The PDK used here is IHP SG13G2 with a modified .lib file: the timing, capacitance and power values were changed, while the .lef, .gds and wire RC files are unchanged. All results below are for the modified .lib, and differ from what the original PDK gives.

`src/rtl/urv_dm_arbiter_if.sv`:
```
// Bundle of the core requester, host requester and memory bus signals that
// meet at the data-memory arbiter. The slave modport is the arbiter's view;
// the master modport is the view of the surrounding requesters and memory.
interface urv_dm_arbiter_if;
  // core (exec-stage) port
  logic [31:0] c_addr_i;
  logic [31:0] c_data_s_i;
  logic [3:0]  c_select_i;
  logic        c_load_i;
  logic        c_store_i;
  logic        c_ready_o;
  logic        c_err_o;
  logic [31:0] c_data_l_o;
  // host/debug port
  logic [31:0] h_addr_i;
  logic [31:0] h_data_s_i;
  logic [3:0]  h_select_i;
  logic        h_load_i;
  logic        h_store_i;
  logic        h_ready_o;
  logic        h_err_o;
  logic [31:0] h_data_l_o;
  // memory bus
  logic [31:0] m_addr_o;
  logic [31:0] m_data_s_o;
  logic [3:0]  m_select_o;
  logic        m_load_o;
  logic        m_store_o;
  logic        m_ready_i;
  logic [31:0] m_data_l_i;

  modport slave (
    input  c_addr_i, c_data_s_i, c_select_i, c_load_i, c_store_i,
    output c_ready_o, c_err_o, c_data_l_o,
    input  h_addr_i, h_data_s_i, h_select_i, h_load_i, h_store_i,
    output h_ready_o, h_err_o, h_data_l_o,
    output m_addr_o, m_data_s_o, m_select_o, m_load_o, m_store_o,
    input  m_ready_i, m_data_l_i
  );

  modport master (
    output c_addr_i, c_data_s_i, c_select_i, c_load_i, c_store_i,
    input  c_ready_o, c_err_o, c_data_l_o,
    output h_addr_i, h_data_s_i, h_select_i, h_load_i, h_store_i,
    input  h_ready_o, h_err_o, h_data_l_o,
    input  m_addr_o, m_data_s_o, m_select_o, m_load_o, m_store_o,
    output m_ready_i, m_data_l_i
  );
endinterface

```
`src/rtl/urv_dm_arbiter.sv`:
```
// Data-memory arbiter: serialises core and host load/store transactions onto
// one memory bus. Core has fixed priority, but the host is forced through
// after HOST_MAX_WAIT consecutive core wins. A transaction that the memory
// does not acknowledge within TIMEOUT busy cycles completes with an error.
module urv_dm_arbiter #(
  parameter int HOST_MAX_WAIT = 8,
  parameter int TIMEOUT       = 255
) (
  input  logic clk_i,
  input  logic rst_i,
  urv_dm_arbiter_if.slave bus
);

  localparam logic [2:0] S_IDLE   = 3'd0;
  localparam logic [2:0] S_BUSY_C = 3'd1;
  localparam logic [2:0] S_BUSY_H = 3'd2;
  localparam logic [2:0] S_RESP_C = 3'd3;
  localparam logic [2:0] S_RESP_H = 3'd4;

  localparam logic [7:0]  MAX_WAIT = 8'(HOST_MAX_WAIT);
  localparam logic [15:0] TMO_LAST = 16'(TIMEOUT - 1);

  logic [2:0]  state_q,    state_d;
  logic [7:0]  starve_q,   starve_d;
  logic [15:0] tmo_q,      tmo_d;
  logic [31:0] m_addr_q,   m_addr_d;
  logic [31:0] m_data_s_q, m_data_s_d;
  logic [3:0]  m_select_q, m_select_d;
  logic        m_load_q,   m_load_d;
  logic        m_store_q,  m_store_d;
  logic        c_err_q,    c_err_d;
  logic        h_err_q,    h_err_d;
  logic [31:0] c_data_l_q, c_data_l_d;
  logic [31:0] h_data_l_q, h_data_l_d;

  logic c_req;
  logic h_req;
  logic host_wins;

  assign c_req = bus.c_load_i | bus.c_store_i;
  assign h_req = bus.h_load_i | bus.h_store_i;
  // Host wins when it is alone, or when the core has starved it long enough.
  assign host_wins = h_req & (~c_req | (starve_q == MAX_WAIT));

  // Next-state, arbitration, bus latching and completion logic.
  always_comb begin
    state_d    = state_q;
    starve_d   = starve_q;
    tmo_d      = tmo_q;
    m_addr_d   = m_addr_q;
    m_data_s_d = m_data_s_q;
    m_select_d = m_select_q;
    m_load_d   = m_load_q;
    m_store_d  = m_store_q;
    c_err_d    = c_err_q;
    h_err_d    = h_err_q;
    c_data_l_d = c_data_l_q;
    h_data_l_d = h_data_l_q;

    case (state_q)
      S_IDLE: begin
        tmo_d = '0;
        if (host_wins) begin
          // A simultaneous store request overrides load.
          m_addr_d   = bus.h_addr_i;
          m_data_s_d = bus.h_data_s_i;
          m_select_d = bus.h_select_i;
          m_store_d  = bus.h_store_i;
          m_load_d   = bus.h_load_i & ~bus.h_store_i;
          starve_d   = '0;
          state_d    = S_BUSY_H;
        end else if (c_req) begin
          m_addr_d   = bus.c_addr_i;
          m_data_s_d = bus.c_data_s_i;
          m_select_d = bus.c_select_i;
          m_store_d  = bus.c_store_i;
          m_load_d   = bus.c_load_i & ~bus.c_store_i;
          if (h_req && (starve_q != MAX_WAIT)) begin
            starve_d = starve_q + 8'd1;
          end
          state_d = S_BUSY_C;
        end
      end

      S_BUSY_C, S_BUSY_H: begin
        tmo_d = tmo_q + 16'd1;
        // An acknowledge on the timeout cycle still counts as success.
        if (bus.m_ready_i) begin
          m_load_d  = 1'b0;
          m_store_d = 1'b0;
          if (state_q == S_BUSY_H) begin
            h_err_d = 1'b0;
            if (m_load_q) begin
              h_data_l_d = bus.m_data_l_i;
            end
            state_d = S_RESP_H;
          end else begin
            c_err_d = 1'b0;
            if (m_load_q) begin
              c_data_l_d = bus.m_data_l_i;
            end
            state_d = S_RESP_C;
          end
        end else if (tmo_q == TMO_LAST) begin
          m_load_d  = 1'b0;
          m_store_d = 1'b0;
          if (state_q == S_BUSY_H) begin
            h_err_d    = 1'b1;
            h_data_l_d = '0;
            state_d    = S_RESP_H;
          end else begin
            c_err_d    = 1'b1;
            c_data_l_d = '0;
            state_d    = S_RESP_C;
          end
        end
      end

      // Response cycle: ready pulses, requests are not looked at.
      S_RESP_C: begin
        tmo_d   = '0;
        c_err_d = 1'b0;
        state_d = S_IDLE;
      end

      S_RESP_H: begin
        tmo_d   = '0;
        h_err_d = 1'b0;
        state_d = S_IDLE;
      end

      default: begin
        m_load_d  = 1'b0;
        m_store_d = 1'b0;
        tmo_d     = '0;
        state_d   = S_IDLE;
      end
    endcase
  end

  // State and output registers with synchronous reset.
  always_ff @(posedge clk_i) begin
    if (rst_i) begin
      state_q    <= S_IDLE;
      starve_q   <= '0;
      tmo_q      <= '0;
      m_addr_q   <= '0;
      m_data_s_q <= '0;
      m_select_q <= '0;
      m_load_q   <= 1'b0;
      m_store_q  <= 1'b0;
      c_err_q    <= 1'b0;
      h_err_q    <= 1'b0;
      c_data_l_q <= '0;
      h_data_l_q <= '0;
    end else begin
      state_q    <= state_d;
      starve_q   <= starve_d;
      tmo_q      <= tmo_d;
      m_addr_q   <= m_addr_d;
      m_data_s_q <= m_data_s_d;
      m_select_q <= m_select_d;
      m_load_q   <= m_load_d;
      m_store_q  <= m_store_d;
      c_err_q    <= c_err_d;
      h_err_q    <= h_err_d;
      c_data_l_q <= c_data_l_d;
      h_data_l_q <= h_data_l_d;
    end
  end

  assign bus.m_addr_o   = m_addr_q;
  assign bus.m_data_s_o = m_data_s_q;
  assign bus.m_select_o = m_select_q;
  assign bus.m_load_o   = m_load_q;
  assign bus.m_store_o  = m_store_q;

  assign bus.c_ready_o  = (state_q == S_RESP_C);
  assign bus.h_ready_o  = (state_q == S_RESP_H);
  assign bus.c_err_o    = c_err_q;
  assign bus.h_err_o    = h_err_q;
  assign bus.c_data_l_o = c_data_l_q;
  assign bus.h_data_l_o = h_data_l_q;

endmodule
```
`src/flat_wrapper.sv`:
```
// flat-port wrapper written by rule: the top's interface ports become plain ports
module urv_dm_arbiter_flat 
#(
  parameter int HOST_MAX_WAIT = 8,
  parameter int TIMEOUT       = 255
)
  (clk_i, rst_i, bus_c_addr_i, bus_c_data_s_i, bus_c_select_i, bus_c_load_i, bus_c_store_i, bus_c_ready_o, bus_c_err_o, bus_c_data_l_o, bus_h_addr_i, bus_h_data_s_i, bus_h_select_i, bus_h_load_i, bus_h_store_i, bus_h_ready_o, bus_h_err_o, bus_h_data_l_o, bus_m_addr_o, bus_m_data_s_o, bus_m_select_o, bus_m_load_o, bus_m_store_o, bus_m_ready_i, bus_m_data_l_i);
  urv_dm_arbiter_if bus_i ();
  input  logic clk_i;
  input  logic rst_i;
  input wire logic [$bits(bus_i.c_addr_i)-1:0] bus_c_addr_i;
  input wire logic [$bits(bus_i.c_data_s_i)-1:0] bus_c_data_s_i;
  input wire logic [$bits(bus_i.c_select_i)-1:0] bus_c_select_i;
  input wire logic [$bits(bus_i.c_load_i)-1:0] bus_c_load_i;
  input wire logic [$bits(bus_i.c_store_i)-1:0] bus_c_store_i;
  output wire logic [$bits(bus_i.c_ready_o)-1:0] bus_c_ready_o;
  output wire logic [$bits(bus_i.c_err_o)-1:0] bus_c_err_o;
  output wire logic [$bits(bus_i.c_data_l_o)-1:0] bus_c_data_l_o;
  input wire logic [$bits(bus_i.h_addr_i)-1:0] bus_h_addr_i;
  input wire logic [$bits(bus_i.h_data_s_i)-1:0] bus_h_data_s_i;
  input wire logic [$bits(bus_i.h_select_i)-1:0] bus_h_select_i;
  input wire logic [$bits(bus_i.h_load_i)-1:0] bus_h_load_i;
  input wire logic [$bits(bus_i.h_store_i)-1:0] bus_h_store_i;
  output wire logic [$bits(bus_i.h_ready_o)-1:0] bus_h_ready_o;
  output wire logic [$bits(bus_i.h_err_o)-1:0] bus_h_err_o;
  output wire logic [$bits(bus_i.h_data_l_o)-1:0] bus_h_data_l_o;
  output wire logic [$bits(bus_i.m_addr_o)-1:0] bus_m_addr_o;
  output wire logic [$bits(bus_i.m_data_s_o)-1:0] bus_m_data_s_o;
  output wire logic [$bits(bus_i.m_select_o)-1:0] bus_m_select_o;
  output wire logic [$bits(bus_i.m_load_o)-1:0] bus_m_load_o;
  output wire logic [$bits(bus_i.m_store_o)-1:0] bus_m_store_o;
  input wire logic [$bits(bus_i.m_ready_i)-1:0] bus_m_ready_i;
  input wire logic [$bits(bus_i.m_data_l_i)-1:0] bus_m_data_l_i;
  assign bus_i.c_addr_i = bus_c_addr_i;
  assign bus_i.c_data_s_i = bus_c_data_s_i;
  assign bus_i.c_select_i = bus_c_select_i;
  assign bus_i.c_load_i = bus_c_load_i;
  assign bus_i.c_store_i = bus_c_store_i;
  assign bus_c_ready_o = bus_i.c_ready_o;
  assign bus_c_err_o = bus_i.c_err_o;
  assign bus_c_data_l_o = bus_i.c_data_l_o;
  assign bus_i.h_addr_i = bus_h_addr_i;
  assign bus_i.h_data_s_i = bus_h_data_s_i;
  assign bus_i.h_select_i = bus_h_select_i;
  assign bus_i.h_load_i = bus_h_load_i;
  assign bus_i.h_store_i = bus_h_store_i;
  assign bus_h_ready_o = bus_i.h_ready_o;
  assign bus_h_err_o = bus_i.h_err_o;
  assign bus_h_data_l_o = bus_i.h_data_l_o;
  assign bus_m_addr_o = bus_i.m_addr_o;
  assign bus_m_data_s_o = bus_i.m_data_s_o;
  assign bus_m_select_o = bus_i.m_select_o;
  assign bus_m_load_o = bus_i.m_load_o;
  assign bus_m_store_o = bus_i.m_store_o;
  assign bus_i.m_ready_i = bus_m_ready_i;
  assign bus_i.m_data_l_i = bus_m_data_l_i;
  urv_dm_arbiter #(.HOST_MAX_WAIT(HOST_MAX_WAIT), .TIMEOUT(TIMEOUT)) u_core (.clk_i(clk_i), .rst_i(rst_i), .bus(bus_i));
endmodule
```
`config.mk`:
```
export PLATFORM = ihp-sg13g2
export DESIGN_NAME = urv_dm_arbiter_flat
export DESIGN_NICKNAME = d
export VERILOG_FILES = /design/src/rtl/urv_dm_arbiter_if.sv /design/src/rtl/urv_dm_arbiter.sv /design/src/flat_wrapper.sv
export SDC_FILE = /design/constraint.sdc
export NUM_CORES = 1
export LEC_CHECK = 0
export ABC_AREA = 1
export BUFFER_PORTS_ARGS = -buffer_cell sg13g2_buf_2
export CORE_MARGIN = 20
export CORE_UTILIZATION = 57
export CTS_BUF_LIST = sg13g2_buf_2
export DETAILED_ROUTE_END_ITERATION = 10
export LIB_FILES = /design/modified/sg13g2_stdcell_typ_1p20V_25C.lib
export PLACE_DENSITY = 0.95
export SYNTH_ARGS = -nofsm -noshare
export SYNTH_HDL_FRONTEND = slang
export SYNTH_SLANG_ARGS = --single-unit
export TNS_END_PERCENT = 10
```
`constraint.sdc`:
```
create_clock -name clk_i -period 2.8 [get_ports clk_i]
set_input_delay 0.56 -clock clk_i [delete_from_list [all_inputs] [get_ports clk_i]]
set_output_delay 0.56 -clock clk_i [all_outputs]
set_load 0.05 [all_outputs]
```
`ihp-sg13g2_excerpts/config.mk`:
```
# From ihp-sg13g2/config.mk (excerpt)
# The design's config.mk overrides what is set with ?=.
export DONT_USE_CELLS += \
sg13g2_lgcp_1 \
sg13g2_sighold \
sg13g2_slgcp_1 \
sg13g2_dfrbp_2
export MIN_ROUTING_LAYER    ?= Metal2
export MAX_ROUTING_LAYER    ?= Metal5
```
`ihp-sg13g2_excerpts/tech.lef`:
```
# From ihp-sg13g2/lef/sg13g2_tech.lef (excerpt)
LAYER Metal1
  TYPE ROUTING ;
  DIRECTION HORIZONTAL ;
  PITCH 0.42 ;
  WIDTH 0.16 ;
END Metal1
LAYER Metal2
  TYPE ROUTING ;
  DIRECTION VERTICAL ;
  PITCH 0.48 ;
  WIDTH 0.20 ;
END Metal2
LAYER Metal3
  TYPE ROUTING ;
  DIRECTION HORIZONTAL ;
  PITCH 0.42 ;
  WIDTH 0.20 ;
END Metal3
LAYER Metal4
  TYPE ROUTING ;
  DIRECTION VERTICAL ;
  PITCH 0.48 ;
  WIDTH 0.20 ;
END Metal4
LAYER Metal5
  TYPE ROUTING ;
  DIRECTION HORIZONTAL ;
  PITCH 0.42 ;
  WIDTH 0.20 ;
END Metal5
# From ihp-sg13g2/lef/sg13g2_stdcell.lef (excerpt)
SITE CoreSite
  CLASS CORE ;
  SIZE 0.48 BY 3.78 ;
END CoreSite
```
`ihp-sg13g2_excerpts/setRC.tcl`:
```
# From ihp-sg13g2/setRC.tcl (excerpt)
# Resistance in kohm and capacitance in pF, per um of wire. Final timing uses extracted values instead.
set_layer_rc -layer Metal2 -resistance 2.53519E-03 -capacitance 1.69121E-04
set_layer_rc -layer Metal3 -resistance 1.54329E-03 -capacitance 1.82832E-04
set_layer_rc -layer Metal4 -resistance 6.31424E-04 -capacitance 1.66454E-04
set_layer_rc -layer Metal5 -resistance 6.84051E-04 -capacitance 8.57431E-05
set_wire_rc -signal -resistance 2.07259E-03 -capacitance 1.73072E-04
set_wire_rc -clock -resistance 2.48603E-03 -capacitance 1.44812E-04
```
`ihp-sg13g2_excerpts/modified/cells.lib`:
```
/* modified .lib (not the original values) */
/* Excerpt of the modified library that the flow read. It holds, for a selection of cell families,
   the type with the most total area after synthesis of run 1. It also covers part of the worst
   setup path after layout of run 1. Delay tables are given for some arcs of that path, cut to the
   rows and columns near its slews and loads. The other tables are samples, cut to their first index
   points. Other cells, attributes and tables are omitted. */
/* /design/modified/sg13g2_stdcell_typ_1p20V_25C.lib (modified) */
library (sg13g2_stdcell_typ_1p20V_25C) {
  delay_model : table_lookup;
  capacitive_load_unit (1,pf);
  leakage_power_unit : "1pW";
  time_unit : "1ns";
  voltage_unit : "1V";
  input_threshold_pct_fall : 50;
  input_threshold_pct_rise : 50;
  nom_voltage : 1.2;
  output_threshold_pct_fall : 50;
  output_threshold_pct_rise : 50;
  slew_lower_threshold_pct_fall : 20;
  slew_lower_threshold_pct_rise : 20;
  slew_upper_threshold_pct_fall : 80;
  slew_upper_threshold_pct_rise : 80;
  power_lut_template (POWER_7x7ds1) {
    variable_1 : input_transition_time;
    variable_2 : total_output_net_capacitance;
  }
  lu_table_template (TIMING_DELAY_7x7ds1) {
    variable_1 : input_net_transition;
    variable_2 : total_output_net_capacitance;
  }
  power_lut_template (passive_POWER_7x1ds1) {
    variable_1 : input_transition_time;
  }
  cell (sg13g2_a21oi_1) {
    area : 9.072;
    cell_leakage_power : 169.426;
    pin (Y) {
      direction : "output";
      function : "!((A1*A2)+B1)";
      timing () {
        related_pin : "A1";
        timing_sense : negative_unate;
        timing_type : combinational;
        cell_rise (TIMING_DELAY_7x7ds1) {
          index_1 ("0.0186, 0.0966, 0.174");
          index_2 ("0.001, 0.0234, 0.039");
          values ( \
            "0.0445647, 0.169768, 0.255299", \
            "0.0690154, 0.200604, 0.286538", \
            "0.0823998, 0.226529, 0.313557" \
          );
        }
      }
    }
    pin (A1) {
      direction : "input";
      capacitance : 0.00379754;
    }
    pin (A2) {
      direction : "input";
      capacitance : 0.00384236;
    }
    pin (B1) {
      direction : "input";
      capacitance : 0.00362665;
    }
  }
  cell (sg13g2_and3_1) {
    area : 12.7008;
    cell_leakage_power : 152.528;
    pin (X) {
      direction : "output";
      function : "(A*B*C)";
      timing () {
        related_pin : "A";
        timing_sense : positive_unate;
        timing_type : combinational;
        cell_rise (TIMING_DELAY_7x7ds1) {
          index_1 ("0.0186, 0.0966, 0.174");
          index_2 ("0.001, 0.0234, 0.039");
          values ( \
            "0.0728193, 0.134061, 0.169672", \
            "0.098577, 0.160233, 0.196076", \
            "0.117328, 0.180227, 0.216088" \
          );
        }
      }
    }
    pin (A) {
      direction : "input";
      capacitance : 0.00251036;
    }
    pin (B) {
      direction : "input";
      capacitance : 0.00248927;
    }
    pin (C) {
      direction : "input";
      capacitance : 0.00249726;
    }
  }
  cell (sg13g2_buf_1) {
    area : 7.2576;
    pin (X) {
      direction : "output";
      function : "A";
      timing () {
        related_pin : "A";
        timing_sense : positive_unate;
        timing_type : combinational;
        cell_fall (TIMING_DELAY_7x7ds1) {
          index_1 ("0.0966, 0.174, 0.3294");
          index_2 ("0.0234, 0.039, 0.0648");
          values ( \
            "0.137872, 0.171772, 0.227489", \
            "0.15856, 0.192566, 0.248432", \
            "0.188751, 0.222665, 0.278593" \
          );
        }
      }
    }
    pin (A) {
      direction : "input";
      capacitance : 0.00244446;
    }
  }
  cell (sg13g2_buf_8) {
    area : 23.5872;
    cell_leakage_power : 692.69;
    pin (X) {
      direction : "output";
      function : "A";
    }
    pin (A) {
      direction : "input";
      capacitance : 0.00925104;
    }
  }
  cell (sg13g2_dfrbpq_1) {
    area : 48.9888;
    cell_leakage_power : 505.411;
    pin (Q) {
      direction : "output";
      function : "IQ";
      timing () {
        related_pin : "CLK";
        timing_sense : non_unate;
        timing_type : rising_edge;
        cell_fall (TIMING_DELAY_7x7ds1) {
          index_1 ("0.0186, 0.0966");
          index_2 ("0.001, 0.0234");
          values ( \
            "0.0971996, 0.131744", \
            "0.120893, 0.155517" \
          );
        }
      }
    }
    pin (CLK) {
      direction : "input";
      capacitance : 0.00360058;
      internal_power () {
        rise_power (passive_POWER_7x1ds1) {
          index_1 ("0.0186, 0.0966, 0.174");
          values ( \
            "0.00850604, 0.00820859, 0.00822891" \
          );
        }
      }
    }
    pin (D) {
      direction : "input";
      capacitance : 0.00184551;
    }
    pin (RESET_B) {
      direction : "input";
      capacitance : 0.00661266;
    }
    ff (IQ,IQN) {
      clear : "RESET_B'";
      clocked_on : "CLK";
      next_state : "D";
    }
  }
  cell (sg13g2_inv_1) {
    area : 5.4432;
    cell_leakage_power : 63.6332;
    pin (Y) {
      direction : "output";
      function : "!(A)";
      timing () {
        related_pin : "A";
        timing_sense : negative_unate;
        timing_type : combinational;
        cell_rise (TIMING_DELAY_7x7ds1) {
          index_1 ("0.0186, 0.0966");
          index_2 ("0.001, 0.0234");
          values ( \
            "0.0185082, 0.0764072", \
            "0.0358501, 0.114641" \
          );
        }
      }
    }
    pin (A) {
      direction : "input";
      capacitance : 0.00421515;
    }
  }
  cell (sg13g2_nand2_1) {
    area : 7.2576;
    cell_leakage_power : 78.8082;
    pin (Y) {
      direction : "output";
      function : "!(A*B)";
      timing () {
        related_pin : "A";
        timing_sense : negative_unate;
        timing_type : combinational;
        cell_rise (TIMING_DELAY_7x7ds1) {
          index_1 ("0.0966, 0.174");
          index_2 ("0.001, 0.0234");
          values ( \
            "0.0275345, 0.0815932", \
            "0.034133, 0.102884" \
          );
        }
      }
      internal_power () {
        related_pin : "B";
        rise_power (POWER_7x7ds1) {
          index_1 ("0.0186, 0.0966");
          index_2 ("0.001, 0.0234");
          values ( \
            "0.00128516, 0.00138236", \
            "0.00118465, 0.00129268" \
          );
        }
      }
    }
    pin (A) {
      direction : "input";
      capacitance : 0.00412688;
    }
    pin (B) {
      direction : "input";
      capacitance : 0.00425871;
    }
  }
  cell (sg13g2_nor2_2) {
    area : 10.8864;
    cell_leakage_power : 157.568;
    pin (Y) {
      direction : "output";
      function : "!(A+B)";
      timing () {
        related_pin : "A";
        timing_sense : negative_unate;
        timing_type : combinational;
        cell_rise (TIMING_DELAY_7x7ds1) {
          index_1 ("0.0186, 0.0966");
          index_2 ("0.001, 0.0234, 0.039");
          values ( \
            "0.0374249, 0.100893, 0.143982", \
            "0.0595917, 0.130053, 0.173898" \
          );
        }
      }
    }
    pin (A) {
      direction : "input";
      capacitance : 0.00824071;
    }
    pin (B) {
      direction : "input";
      capacitance : 0.00795813;
    }
  }
  cell (sg13g2_o21ai_1) {
    area : 9.072;
    cell_leakage_power : 159.566;
    pin (Y) {
      direction : "output";
      function : "!((A1+A2)*B1)";
      timing () {
        related_pin : "A2";
        timing_sense : negative_unate;
        timing_type : combinational;
        cell_rise (TIMING_DELAY_7x7ds1) {
          index_1 ("0.0186, 0.0966, 0.174");
          index_2 ("0.0234, 0.039");
          values ( \
            "0.134146, 0.200716", \
            "0.156235, 0.223024", \
            "0.177813, 0.244873" \
          );
        }
      }
      internal_power () {
        related_pin : "B1";
        rise_power (POWER_7x7ds1) {
          index_1 ("0.0186, 0.0966");
          index_2 ("0.001, 0.0234, 0.039");
          values ( \
            "0.0017434, 0.00227209, 0.00226424", \
            "0.00158552, 0.00202911, 0.00206923" \
          );
        }
      }
    }
    pin (A1) {
      direction : "input";
      capacitance : 0.0047876;
    }
    pin (A2) {
      direction : "input";
      capacitance : 0.00474365;
    }
    pin (B1) {
      direction : "input";
      capacitance : 0.00455767;
    }
  }
  cell (sg13g2_or2_2) {
    area : 10.8864;
    cell_leakage_power : 223.598;
    pin (X) {
      direction : "output";
      function : "(A+B)";
      timing () {
        related_pin : "A";
        timing_sense : positive_unate;
        timing_type : combinational;
        cell_rise (TIMING_DELAY_7x7ds1) {
          index_1 ("0.0186, 0.0966, 0.174");
          index_2 ("0.001, 0.0468, 0.078");
          values ( \
            "0.04727, 0.0981128, 0.129107", \
            "0.0767666, 0.128155, 0.159137", \
            "0.0969164, 0.149826, 0.180757" \
          );
        }
      }
    }
    pin (A) {
      direction : "input";
      capacitance : 0.0028245;
    }
    pin (B) {
      direction : "input";
      capacitance : 0.00262617;
    }
  }
  cell (sg13g2_tiehi) {
    area : 7.2576;
    cell_leakage_power : 69.6793;
    pin (L_HI) {
      direction : "output";
      function : "1";
    }
  }
}
```
The following results are with the modified .lib, not the original.
; Word-level counts from Yosys, hierarchy flattened
; Cells that the tools add are included.
[word_totals]
regBits = 163
input_bits = 175
elab_cells = 98
[op_classes]
n_addsub = 2
eq_ne = 12
n_mux = 42
n_bitwise = 12
reduce_logical = 18
[op_table]
columns = cell, count
row1 = $mux 32, 13
row2 = $mux 8, 3
row3 = $add 16x1->16 const B, 1
row4 = $eq 16x8->1 const B, 1
row5 = $mux 3, 5
row6 = $mux 1, 14
row7 = $reduce_and 3->1, 4
row8 = $reduce_bool 2->1, 5
row9 = $add 8x1->8 const B, 1
row10 = $eq 8x4->1 const B, 1
row11 = $mux 4, 2
row12 = $ne 8x4->1 const B, 1
row13 = $reduce_and 4->1, 2
row14 = $eq 3x2->1 const B, 2
row15 = $not 1->1, 6
row16 = $pmux 1 s3, 2
row17 = $pmux 3 s2, 1
row18 = $reduce_or 2->1, 3
row19 = $ne 2x1->1 const B, 2
row20 = $pmux 1 s2, 2
row21 = $reduce_and 2->1, 2
row22 = $and 1x1->1, 3
row23 = $eq 3x1->1 const B, 1
row24 = $eq 3x3->1 const B, 1
row25 = other kinds (6), 8

; Longest topological paths before layout
; Gate-level depths: netlist of run 1.
[logic_depth]
depth_word = 6
depth_mapped = 12
depth_no_buf = 11

; Worst setup path before layout of run 1
; Ideal clock, no wire load.
[synth_path]
kind = in2reg
start = input port bus_c_store_i
end = register u_core.m_store_q, in the netlist u_core.bus.m_store_o
setup_ns = 0.072
arrival_ns = 1.191
path_slack_ns = 1.537
stages = 11
n_path_buf = 2
cell_sequence = inv_1 > nand2b_1 > o21ai_1 > nand2_1 > buf_4 > buf_4 > nand2_1 > o21ai_1 > nand2b_1 > nand2_1 > inv_1
[synth_via]
elab_chain_len = 6
word_cells_on_any_way = 9
cone_classes = eq/ne: 1 / mux: 3 / bitwise: 4 / reduce/logical: 1
[synth_lines]
columns = item, line
row1 = "start, declared", flat_wrapper.sv:15  ; input wire logic [$bits(bus_i.c_store_i)-1:0] bus_c_store_i;
row2 = $or 1x1->1, urv_dm_arbiter.sv:40  ; assign c_req = bus.c_load_i | bus.c_store_i;
row3 = $not 1->1, urv_dm_arbiter.sv:43  ; assign host_wins = h_req & (~c_req | (starve_q == MAX_WAIT));
row4 = $or 1x1->1, urv_dm_arbiter.sv:43
row5 = $and 1x1->1, urv_dm_arbiter.sv:43
row6 = $ne 3x1->1 (no line) or $mux 1 (tied branches), --
row7 = $reduce_and 3->1 (no line) or $pmux 1 s3 (tied branches), --
row8 = "end signal, assigned", urv_dm_arbiter.sv:164  ; m_store_q <= m_store_d;
row9 = "end, declared", urv_dm_arbiter.sv:30  ; logic m_store_q, m_store_d;
; Parallel ways exist; a longest one is shown, timed or not. The select of a mux whose other input is x is not followed.
; A chain may end at the register's enable or synchronous reset.

; Worst setup path after layout of run 1
[layout_path]
start = register u_core.starve_q[5]
end = register u_core.m_addr_q[8], in the netlist u_core.bus.m_addr_o[8]
[layout_via]
elab_chain_len = 5
word_cells_on_any_way = 6
cone_classes = eq/ne: 1 / mux: 1 / bitwise: 2 / reduce/logical: 2
[layout_lines]
columns = item, line
row1 = "start, declared", urv_dm_arbiter.sv:24  ; logic [7:0] starve_q, starve_d;
row2 = "start signal, assigned", urv_dm_arbiter.sv:158  ; starve_q <= starve_d;
row3 = $eq 8x4->1 *, urv_dm_arbiter.sv:43
row4 = $or 1x1->1 *, urv_dm_arbiter.sv:43
row5 = $and 1x1->1 *, urv_dm_arbiter.sv:43
row6 = $reduce_bool 2->1 (no line), --
row7 = $reduce_and 2->1 (no line), --
row8 = "end signal, assigned", urv_dm_arbiter.sv:160  ; m_addr_q <= m_addr_d;
row9 = "end, declared", urv_dm_arbiter.sv:26  ; logic [31:0] m_addr_q, m_addr_d;
; Mark *: on every way between the ends. The rest lies on a longest branch, timed or not.

; Cells and area after synthesis of run 1, for the excerpt's cell types
[synth_cells_by_type]
columns = cell_type, count, total_area_um2
row1 = dfrbpq_1, 163, 7985.2
row2 = nand2_1, 228, 1654.7
row3 = o21ai_1, 146, 1324.5
row4 = inv_1, 212, 1154.0
row5 = buf_8, 11, 259.5
row6 = buf_1, 22, 159.7
row7 = and3_1, 5, 63.5
row8 = a21oi_1, 5, 45.4
row9 = nor2_2, 4, 43.5
row10 = or2_2, 1, 10.9
row11 = tiehi, 1, 7.3
row12 = other types (17), 333, 3200.6
row13 = all cells, 1131, 15908.7

; Cell delays on the worst setup path of the routed design of run 1
; With extracted wires. A load is pins plus wire; the timer also models wire resistance, so a delay can differ from the table's value at that load.
[layout_launch]
kind = reg2reg
launch_clock_arrival_ns = 0.4254
[layout_arcs]
columns = cell_type, pins, edges, wire_delay_in_ns, in_slew_ns, fanout, output_load_pF, cell_delay_ns
row1 = dfrbpq_1, CLK to Q, rise to fall, 0.0000, 0.0608, 3, 0.0156, 0.1325
row2 = inv_1, A to Y, fall to rise, 0.0001, 0.0352, 3, 0.0185, 0.0707
row3 = nand4_1, B to Y, rise to fall, 0.0001, 0.0748, 1, 0.0090, 0.0978
row4 = o21ai_1, A2 to Y, fall to rise, 0.0001, 0.0847, 5, 0.0267, 0.1668
row5 = nand2_1, A to Y, rise to fall, 0.0003, 0.1781, 5, 0.0563, 0.2162
row6 = buf_1, A to X, fall to fall, 0.0008, 0.2078, 5, 0.0315, 0.1824
row7 = buf_1, A to X, fall to fall, 0.0009, 0.1017, 7, 0.0340, 0.1620
row8 = buf_1, A to X, fall to fall, 0.0003, 0.1076, 8, 0.0411, 0.1790
row9 = buf_1, A to X, fall to fall, 0.0006, 0.1284, 8, 0.0450, 0.1925
row10 = nand2_1, A to Y, fall to rise, 0.0008, 0.1400, 1, 0.0082, 0.0511
row11 = nand3_1, C to Y, rise to fall, 0.0001, 0.0397, 1, 0.0066, 0.0617
row12 = nand2b_1, B to Y, fall to rise, 0.0001, 0.0593, 1, 0.0056, 0.0345
row13 = inv_1, A to Y, rise to fall, 0.0000, 0.0274, 1, 0.0033, 0.0249
[layout_capture]
arrival_ns = 2.0018
required_ns = 3.1585
path_slack_ns = 1.1567

The following results are with the modified .lib, not the original.
==> metrics.txt, run 1 <==
status=complete, but fails checks; failing checks=fanout limit; GRT Metal4 Usage=0.565%; Cell Rows=43; post-synthesis compound-gate area fraction=8.70%; Detail Placement HPWL=31,600 µm; Clk Latency, worst-skew pair=440 ps; placed inst area=0.0198 mm²; CTS sink count=163; via count=8,666; post-synthesis simple-gate area fraction=28.1%; Reg clk slew, reported paths=70 ps; maxcap violations=0; Setup CP Type=reg -> reg; setup violators final=0; Startpoint Class=flop; Worst Hold Class=reg -> reg; Metal2 Usage GRT=30.7%; most frequent cells in the layout=364 x buf_2, 228 x nand2_1, 215 x inv_1; crit-path max FO=8; setup TNS=0 ps; Crit. End Element=flop; xor/xnor share of the synthesized area=0%; VDD IR max=8.93 mV; Worst Setup SP=u_core.starve_q[5]$_SDFFE_PP0P_; cts-stage hold buffer count=0; CTS Buffer Depth=3; first-pass GRT wire length=57,900 µm; First DRT Iteration DRCs=566; Yosys top cell by area=dfrbpq_1; cts bufs inserted=49; post_cts resized=0; GR Util All Layers=11.8%; post-synth top area share=50.2%; die width=207 µm; H-tree depth=5; Slew headroom=90.7%; RSZ-0062 raised after global routing=no; Die Footprint=0.0429 mm²; Well Taps=0; Post-CTS Setup Inserts=0; Detail Route Antenna Nets=0; Synth Warn #=1; mapped cell area=0.0159 mm²; register bit total from synthesis=163; Hold Crit Depth=2; DR pass1 iterations=5; wirelength, routed=38,100 µm; Post-Synthesis Cells=1,131; DR vias/cell=5.14; antenna violations before repair=0; Reg area=0.00799 mm²; WP data arrival=2000 ps; CTS tree=done; DR DRC count=0; Final Cycle Share=58.7%; CTS Root Cell=buf_2; PwrDens=357 mW/mm²; commonest non-fill, non-tap cell in the layout=buf_2; Slew Viols, Final=0; Peak Freq=609 MHz; Area contributors post-synth=dfrbpq_1 50%, nand2_1 10%, o21ai_1 8.3%; worst-margin pin slew=233 ps; gpl congestion=0.654; grt peak-use layer=Metal2; HP Start=u_core.tmo_q[7]$_SDFF_PP0_; max-fanout violation count=1; synth-to-layout area growth=27.2%; antenna diode count=0; GRT overflow=0; R2R Path Start=u_core.starve_q[5]$_SDFFE_PP0P_; vias in the first global route=8,639; core region area=0.0271 mm²; Nets=1,860; final hold violations=0; PortBufs=312; WP data required=3160 ps; Initial Util=58.8%; Design Area, Final=0.0202 mm²; largest net degree at the start of global routing=17; share of cells above drive strength 1=23.0%; sequential share of the synthesized area=50.2%; cells on worst reg2reg path=12; fraction of synthesized area in multiplexers=0%; Routed wire per std cell=22.6 µm; Synth cell types=28; fin crit period=1640 ps; Metal3 Use GR=17.5%; syn avg cell area=14.1 µm²; height of the die=207 µm; Clock Skews=19.3 ps; Top-Level Pins=313; largest family of logic cells by synthesized area=simple AND/OR/NAND/NOR gates; Synth Flop Type=dfrbpq_1; Leak=0.616 µW; filler cell count=1,222; multi-input logic area=0.00586 mm²
## report_power, final
part	switching (µW)	internal [µW]	total [µW]
Combinational	2130	834	2970
Clock	614	393	1010
Sequential	250	3000	3250
Total	3000	4220	7220
## state kept, by name (all words and copies together), names as in the netlist, 3 cells and up
register               count
u_core.bus.c_data_l_o     32
u_core.bus.m_addr_o       32
u_core.bus.m_select_o      4
u_core.state_q             3
u_core.starve_q            8
u_core.tmo_q              16
u_core.bus.h_data_l_o     32
u_core.bus.m_data_s_o     32
## worst max-delay path, cell delays in order (launching register included)
cell and delay, ps:
dfrbpq_1 130, inv_1 70, nand4_1 100, o21ai_1 170, nand2_1 220, buf_1 180
buf_1 160, buf_1 180, buf_1 190, nand2_1 50, nand3_1 60, nand2b_1 30
inv_1 20
## logic make-up after synthesis
| logic type | count (synthesis) |
|---|---|
| AND/OR/NAND/NOR | 531 |
| buffers and inverters | 284 |
| other | 1 |
| flip-flops | 163 |
| AO/OA/AOI/OAI | 152 |
## metal layers
layer	wire (µm)	share of wire, %	vias up
Metal1	-	-	4561
Metal2	20100	53	3799
Metal3	16000	42	306
Metal4	2070	5.4	0
Metal5	0	0	-
## cell type report
cell class | instances | area share [%]
Multi-Input combinational cell | 683 | 29.0
Timing Repair Buffer | 405 | 17.4
Tie cell | 163 | 5.85
Sequential cell | 163 | 39.5
Inverter | 220 | 6.08
Clock inverter | 3 | 0.0807
Clock buffer | 49 | 2.20
## cells in the mapped netlist, types with 2 or more instances
library cell and instances:
nand2_1 228, inv_1 212, dfrbpq_1 163, o21ai_1 146
nand3_1 138, nand2b_1 125, buf_1 22, buf_2 19
buf_8 11, buf_4 10, nand4_1 10, nand2_2 8
a21oi_1 5, and3_1 5, inv_2 5, nor2_1 4
nor2_2 4, nor3_1 4, buf_16 2, inv_4 2
## worst paths after layout
| path | end | slack, ps |
|---|---|---|
| min reg2reg | u_core.tmo_q[7]$_SDFF_PP0_ | 220 |
| max | u_core.bus.m_addr_o[8]$_SDFFE_PP0P_ | 1160 |
| max reg2reg | u_core.bus.m_addr_o[8]$_SDFFE_PP0P_ | 1160 |
| min | u_core.tmo_q[7]$_SDFF_PP0_ | 220 |
## through the flow
| stage | worst slack (ps) | hold WS [ps] | total power, µW | utilization [%] | instances |
|---|---|---|---|---|---|
| 2_1_floorplan | 1540 | 194 | 5360 | - | 1293 |
| 3_3_place_gp | 842 | 205 | 6170 | 73.0 | 1634 |
| 3_5_place_dp | 766 | 209 | 6240 | 73.0 | 1634 |
| 4_1_cts | 1190 | 221 | 7220 | 74.7 | 1686 |
| 5_1_grt | 1040 | 237 | 7590 | 74.7 | 1686 |
| 6_report | 1160 | 221 | 7220 | 74.7 | 1686 |
(Power assumes the default switching activity.)
==> inputs of run 2 (changes only) <==
CORE_UTILIZATION = 48   (was 57)
PLACE_DENSITY = 0.9   (was 0.95)
clock period = 1.51 ns   (was 2.8 ns; I/O delays follow)
The following results are with the modified .lib, not the original.
==> run 2 against run 1 <==
Compared with the run above:
- the run still ends with fanout limit unresolved
- global-route usage shrank 1.6 points
- setup slack worse by 940 ps
- die area is 15% higher
- register-to-register slack worse by 880 ps
- sequential power grew 85%
- sequential share of layout area decreased by 1.5 points
- largest power group unchanged
- highest routed layer is now Metal5
==> metrics.txt, run 2 (synthesis gave the netlist of run 1 again) <==
Nets=1,918 (+3.1%); CTS Buffer Depth=3 (unchanged); PortBufs=312 (unchanged); CTS tree=done; Post-CTS Setup Inserts=0 (unchanged); final core utilization=65.2% (-9.5 points); Switching Power=5650 µW (+88%); R2R Setup Slk=280 ps (-880 ps); max-fanout violation count=1 (unchanged); worst-margin pin slew=230 ps (-2.41 ps); setup TNS=0 ps (unchanged); share of cells above drive strength 1=23.2% (+0.27 points); cts bufs inserted=49 (unchanged); Crit. End Element=primary output; Slowest cell on crit path=buf_2; gpl congestion=0.650 (-0.64%); via count=9,010 (+4.0%); status=complete, but fails checks; Net Sw Frac=41.6% (+0.071 points); Initial Util=49.4% (-9.4 points); Worst Hold Class=in -> reg; total power=13,600 µW (+88%); RSZ-0062 raised after global routing=no; Well Taps=0 (unchanged); cts-stage hold buffer count=0 (unchanged); Clock Skews=28.4 ps (+9.07 ps); Top-Level Pins=313 (unchanged); maxcap violations=0 (unchanged); Routed wire per std cell=23.3 µm (+2.8%); CTS Root Cell=buf_2; first-pass GRT wire length=57,900 µm (about the same); core region area=0.0322 mm² (+19%); die width=222 µm (+7.2%); GRT overflow=0 (unchanged); setup violators final=0 (unchanged); final hold violations=0 (unchanged); DR pass1 iterations=5 (unchanged); H-tree depth=5 (unchanged); DR DRC count=0 (unchanged); most frequent cells in the layout=379 x buf_2, 228 x nand2_1, 215 x inv_1; Startpoint Class=flop; DR vias/cell=5.17 (+0.51%); vias in the first global route=8,691 (+0.60%); Peak Freq=772 MHz; Die Footprint=0.0493 mm² (+15%); VDD IR max=13.0 mV (+46%); PwrDens=646 mW/mm² (+81%); antenna violations before repair=0 (unchanged); Setup CP Type=reg -> out; First DRT Iteration DRCs=648 (+14%); Worst path max stage delay=150 ps (-70 ps); Slew headroom=90.8% (+0.096 points); Combinational Power Share=41.8% (+0.7 points); WP data arrival=990 ps (-1010 ps); share of total power in the clock network=14.0% (about the same); post_cts resized=0 (unchanged); setup ws final=215 ps (-942 ps); Clk Latency, worst-skew pair=450 ps (about the same); Detail Route Antenna Nets=0 (unchanged); failing checks=fanout limit; wirelength, routed=40,600 µm (+6.3%); largest net degree at the start of global routing=17 (unchanged); internal power=7930 µW (+88%); Buf/Inv on CP=4 (-2); fin crit period=1290 ps; CTS sink count=163 (unchanged); Slew Viols, Final=0 (unchanged); commonest non-fill, non-tap cell in the layout=buf_2; filler cell count=1,597 (+31%); Seq pwr share=44.2% (-0.8 points); Cell Rows=47 (+9.3%); synth-to-layout area growth=32.2%; Detail Placement HPWL=31,900 µm (+1.0%); GR Util All Layers=10.2% (-1.6 points); dpl ws=111 ps (-656 ps); Final Cycle Share=85.8%; Reg clk slew, reported paths=80 ps (about the same); CP cell instances=inv_1 -> nand2_1 -> inv_1 -> nand2_1 -> inv_1 -> buf_2; height of the die=222 µm (+7.2%); most frequent CP cell=inv_1; Leak=0.948 µW (+54%); antenna diode count=0 (unchanged); crit-path max FO=3 (-5); CP top delay family=buffers and inverters; WP data required=1210 ps (-1950 ps)
run 2: final timing paths:
| kind | startpoint | endpoint | depth (start not counted) |
|---|---|---|---|
| hold / removal | bus_h_addr_i[27] | u_core.bus.m_addr_o[27]$_SDFFE_PP0P_ | 5 |
| hold reg to reg | u_core.tmo_q[7]$_SDFF_PP0_ | u_core.tmo_q[7]$_SDFF_PP0_ | 2 |
| setup / recovery | u_core.state_q[2]$_SDFFE_PP0P_ | bus_c_ready_o | 6 |
| setup reg to reg | u_core.starve_q[5]$_SDFFE_PP0P_ | u_core.bus.m_addr_o[15]$_SDFFE_PP0P_ | 10 |
run 2: power groups by stage:
| stage | logic, µW | registers [µW] | clock network (µW) |
|---|---|---|---|
| floorplan | 2390 | 7560 | 0 |
| global placement | 5440 | 6060 | 0 |
| detailed placement | 5550 | 6100 | 0 |
| CTS | 5570 | 6010 | 1930 |
| global route | 6090 | 6070 | 2120 |
| finish | 5670 | 6010 | 1910 |
run 2: worst min-delay path: stages:
cell and delay, ps:
buf_2 60, nand2_1 30, nand3_1 40, nand2b_1 30
inv_1 20
run 2: layout make-up:
cell class              count  area [µm²]  share of cell area [%]
multi-input cells         683        5860                    27.9
inverters                 220        1230                    5.85
repair buffers            463        4310                    20.5
flip-flops and latches    163        7990                    38.0
clock inverters             3        16.3                  0.0777
tie cells                 163        1180                    5.63
clock buffers              49         445                    2.11
run 2: metal layers:
layer	vias up	track usage, %	wire [µm]
Metal1	4676	-	-
Metal5	-	0	25
Metal2	3903	26.4	20900
Metal3	427	15.4	16500
Metal4	4	0.459	3140
run 2: stage by stage:
stage                     cells  area, µm²  hold slack, ps
after CTS                  1709      20500            15.7
after global routing       1744      21000           -16.6
after detailed placement   1657      20000             215
after global placement     1656      20000             204
final                      1744      21000            44.9
after floorplan            1293      17100             194
==> inputs of run 3 (changes only) <==
CORE_UTILIZATION = 47   (was 48)
CTS_BUF_LIST = not set   (was sg13g2_buf_2)
PLACE_DENSITY = 0.89   (was 0.9)
The following results are with the modified .lib, not the original.
==> run 3 against run 2 <==
Compared with the run above:
- the run still ends with fanout limit unresolved
- sequential power rose by 1%
- sequential share of layout area fell by 0.93 points
- combinational power down 0.7%
- cell area increased by 2.5%
- clock skew shrank 23 ps
- core utilization up 0.93 points
- register-to-register slack worse by 60 ps
- die area rose by 1.7%
- worst hold slack better by 82 ps
- clock-buffer cell count grew 3
- largest cell class unchanged
- largest power group unchanged
==> metrics.txt, run 3 (synthesis gave the netlist of run 1 again) <==
setup violators final=0 (unchanged); GRT overflow=0 (unchanged); total power=16,900 µW (+24%); post_cts resized=0 (unchanged); Design Area, Final=0.0216 mm² (+2.5%); Setup CP Type=reg -> reg; cts-stage hold buffer count=0 (unchanged); largest net degree at the start of global routing=17 (unchanged); die width=224 µm (+0.87%); worst-margin pin slew=223 ps (-7.52 ps); gpl congestion=0.641 (-1.4%); max-fanout violation count=1 (unchanged); final hold violations=0 (unchanged); synth-to-layout area growth=35.5%; Nets=1,878 (-2.1%); Top-Level Pins=313 (unchanged); cts bufs inserted=49 (unchanged); Slew headroom=91.1% (+0.30 points); Final Cycle Share=85.3% (-0.41 points); First DRT Iteration DRCs=612 (-5.6%); Peak Freq=776 MHz (+0.48%); filler cell count=1,587 (-0.63%); GR Util All Layers=10.4% (+0.17 points); Worst Hold Class=in -> reg; DR DRC count=0 (unchanged); DR vias/cell=5.16 (-0.21%); commonest non-fill, non-tap cell in the layout=buf_2; via count=8,785 (-2.5%); VDD IR max=33.3 mV (+160%); WP data required=1800 ps (+590 ps); DR pass1 iterations=5 (unchanged); WP data arrival=1580 ps (+590 ps); first-pass GRT wire length=60,800 µm (+5.1%); setup TNS=0 ps (unchanged); Leak=0.963 µW (+1.5%); Detail Placement HPWL=32,200 µm (+0.76%); CTS sink count=163 (unchanged); most frequent cells in the layout=329 x buf_2, 228 x nand2_1, 212 x inv_1; Well Taps=0 (unchanged); Reg clk slew, reported paths=30 ps (-50 ps); maxcap violations=0 (unchanged); Routed wire per std cell=23.4 µm (+0.75%); H-tree depth=5 (unchanged); Slew Viols, Final=0 (unchanged); Clock Skews=5.49 ps (-22.9 ps); PortBufs=312 (unchanged); Post-CTS Setup Inserts=0 (unchanged); core region area=0.0326 mm² (+1.1%); PwrDens=784 mW/mm² (+21%); height of the die=224 µm (+0.87%); CTS tree=done; Crit. End Element=flop; crit-path max FO=8 (+5); antenna diode count=0 (unchanged); multi-input logic area=0.00586 mm² (unchanged); Startpoint Class=flop; Initial Util=48.8% (-0.52 points); CTS Root Cell=buf_8; antenna violations before repair=0 (unchanged); fin crit period=1290 ps (-6.14 ps); share of cells above drive strength 1=24.1% (+0.84 points); vias in the first global route=8,911 (+2.5%); status=complete, but fails checks; failing checks=fanout limit; Reg area=0.00799 mm² (unchanged); placed inst area=0.0200 mm² (about the same); CTS Buffer Depth=3 (unchanged); Cell Rows=47 (unchanged); Detail Route Antenna Nets=0 (unchanged); wirelength, routed=39,900 µm (-1.6%); RSZ-0062 raised after global routing=no; Die Footprint=0.0502 mm² (+1.7%); Clk Latency, worst-skew pair=370 ps (-80 ps); final hold slack=127 ps (+81.8 ps)
-- run 3: per-layer routing --
layer   vias up  wire length, µm  GRT usage (%)  part of all wire, %
Metal1     4621                -              -                    -
Metal2     3856            21200           26.7                   53
Metal3      306            16400           15.2                   41
Metal4        2             2370           1.21                  5.9
Metal5        -                5              0                0.013
-- run 3: worst max-delay path, cell delays in order, from the launching register on --
cell and delay (ps):
dfrbpq_1 140, nand2_2 50, nor2_2 100, inv_2 50, nor2_1 70, nand3_1 110
nand2_2 60, nand2_2 60, buf_2 130, buf_2 110, buf_1 160, o21ai_1 90
nand2_1 40, inv_1 40
-- run 3: where the power goes --
group          internal, µW  total, µW  switching [µW]
sequential             5610       6070             468
combinational          1600       5630            4030
clock                  3600       5190            1580
total                 10800      16900            6080
-- run 3: layout make-up --
| type | instances | area share (%) |
|---|---|---|
| Clock buffer | 52 | 7.18 |
| Timing Repair Buffer | 423 | 17.4 |
| Tie cell | 163 | 5.49 |
| Multi-Input combinational cell | 683 | 27.2 |
| Inverter | 220 | 5.71 |
| Sequential cell | 163 | 37.1 |
-- run 3: path summary, 6_finish.rpt --
check | from | end | slack (ps) | cells after the start
setup reg to reg | u_core.tmo_q[4]$_SDFF_PP0_ | u_core.bus.c_data_l_o[19]$_SDFFE_PP0P_ | 220 | 13
setup / recovery | u_core.tmo_q[4]$_SDFF_PP0_ | u_core.bus.c_data_l_o[19]$_SDFFE_PP0P_ | 220 | 13
hold reg to reg | u_core.tmo_q[7]$_SDFF_PP0_ | u_core.tmo_q[7]$_SDFF_PP0_ | 220 | 2
hold / removal | bus_h_addr_i[31] | u_core.bus.m_addr_o[31]$_SDFFE_PP0P_ | 130 | 5
-- run 3: metrics by stage --
stage,setup slack [ps],cells,util [%]
after floorplan,505,1293,-
after global routing,121,1704,66.2
after detailed placement,130,1652,61.4
after CTS,214,1704,66.2
final,221,1704,66.2
after global placement,169,1651,61.4
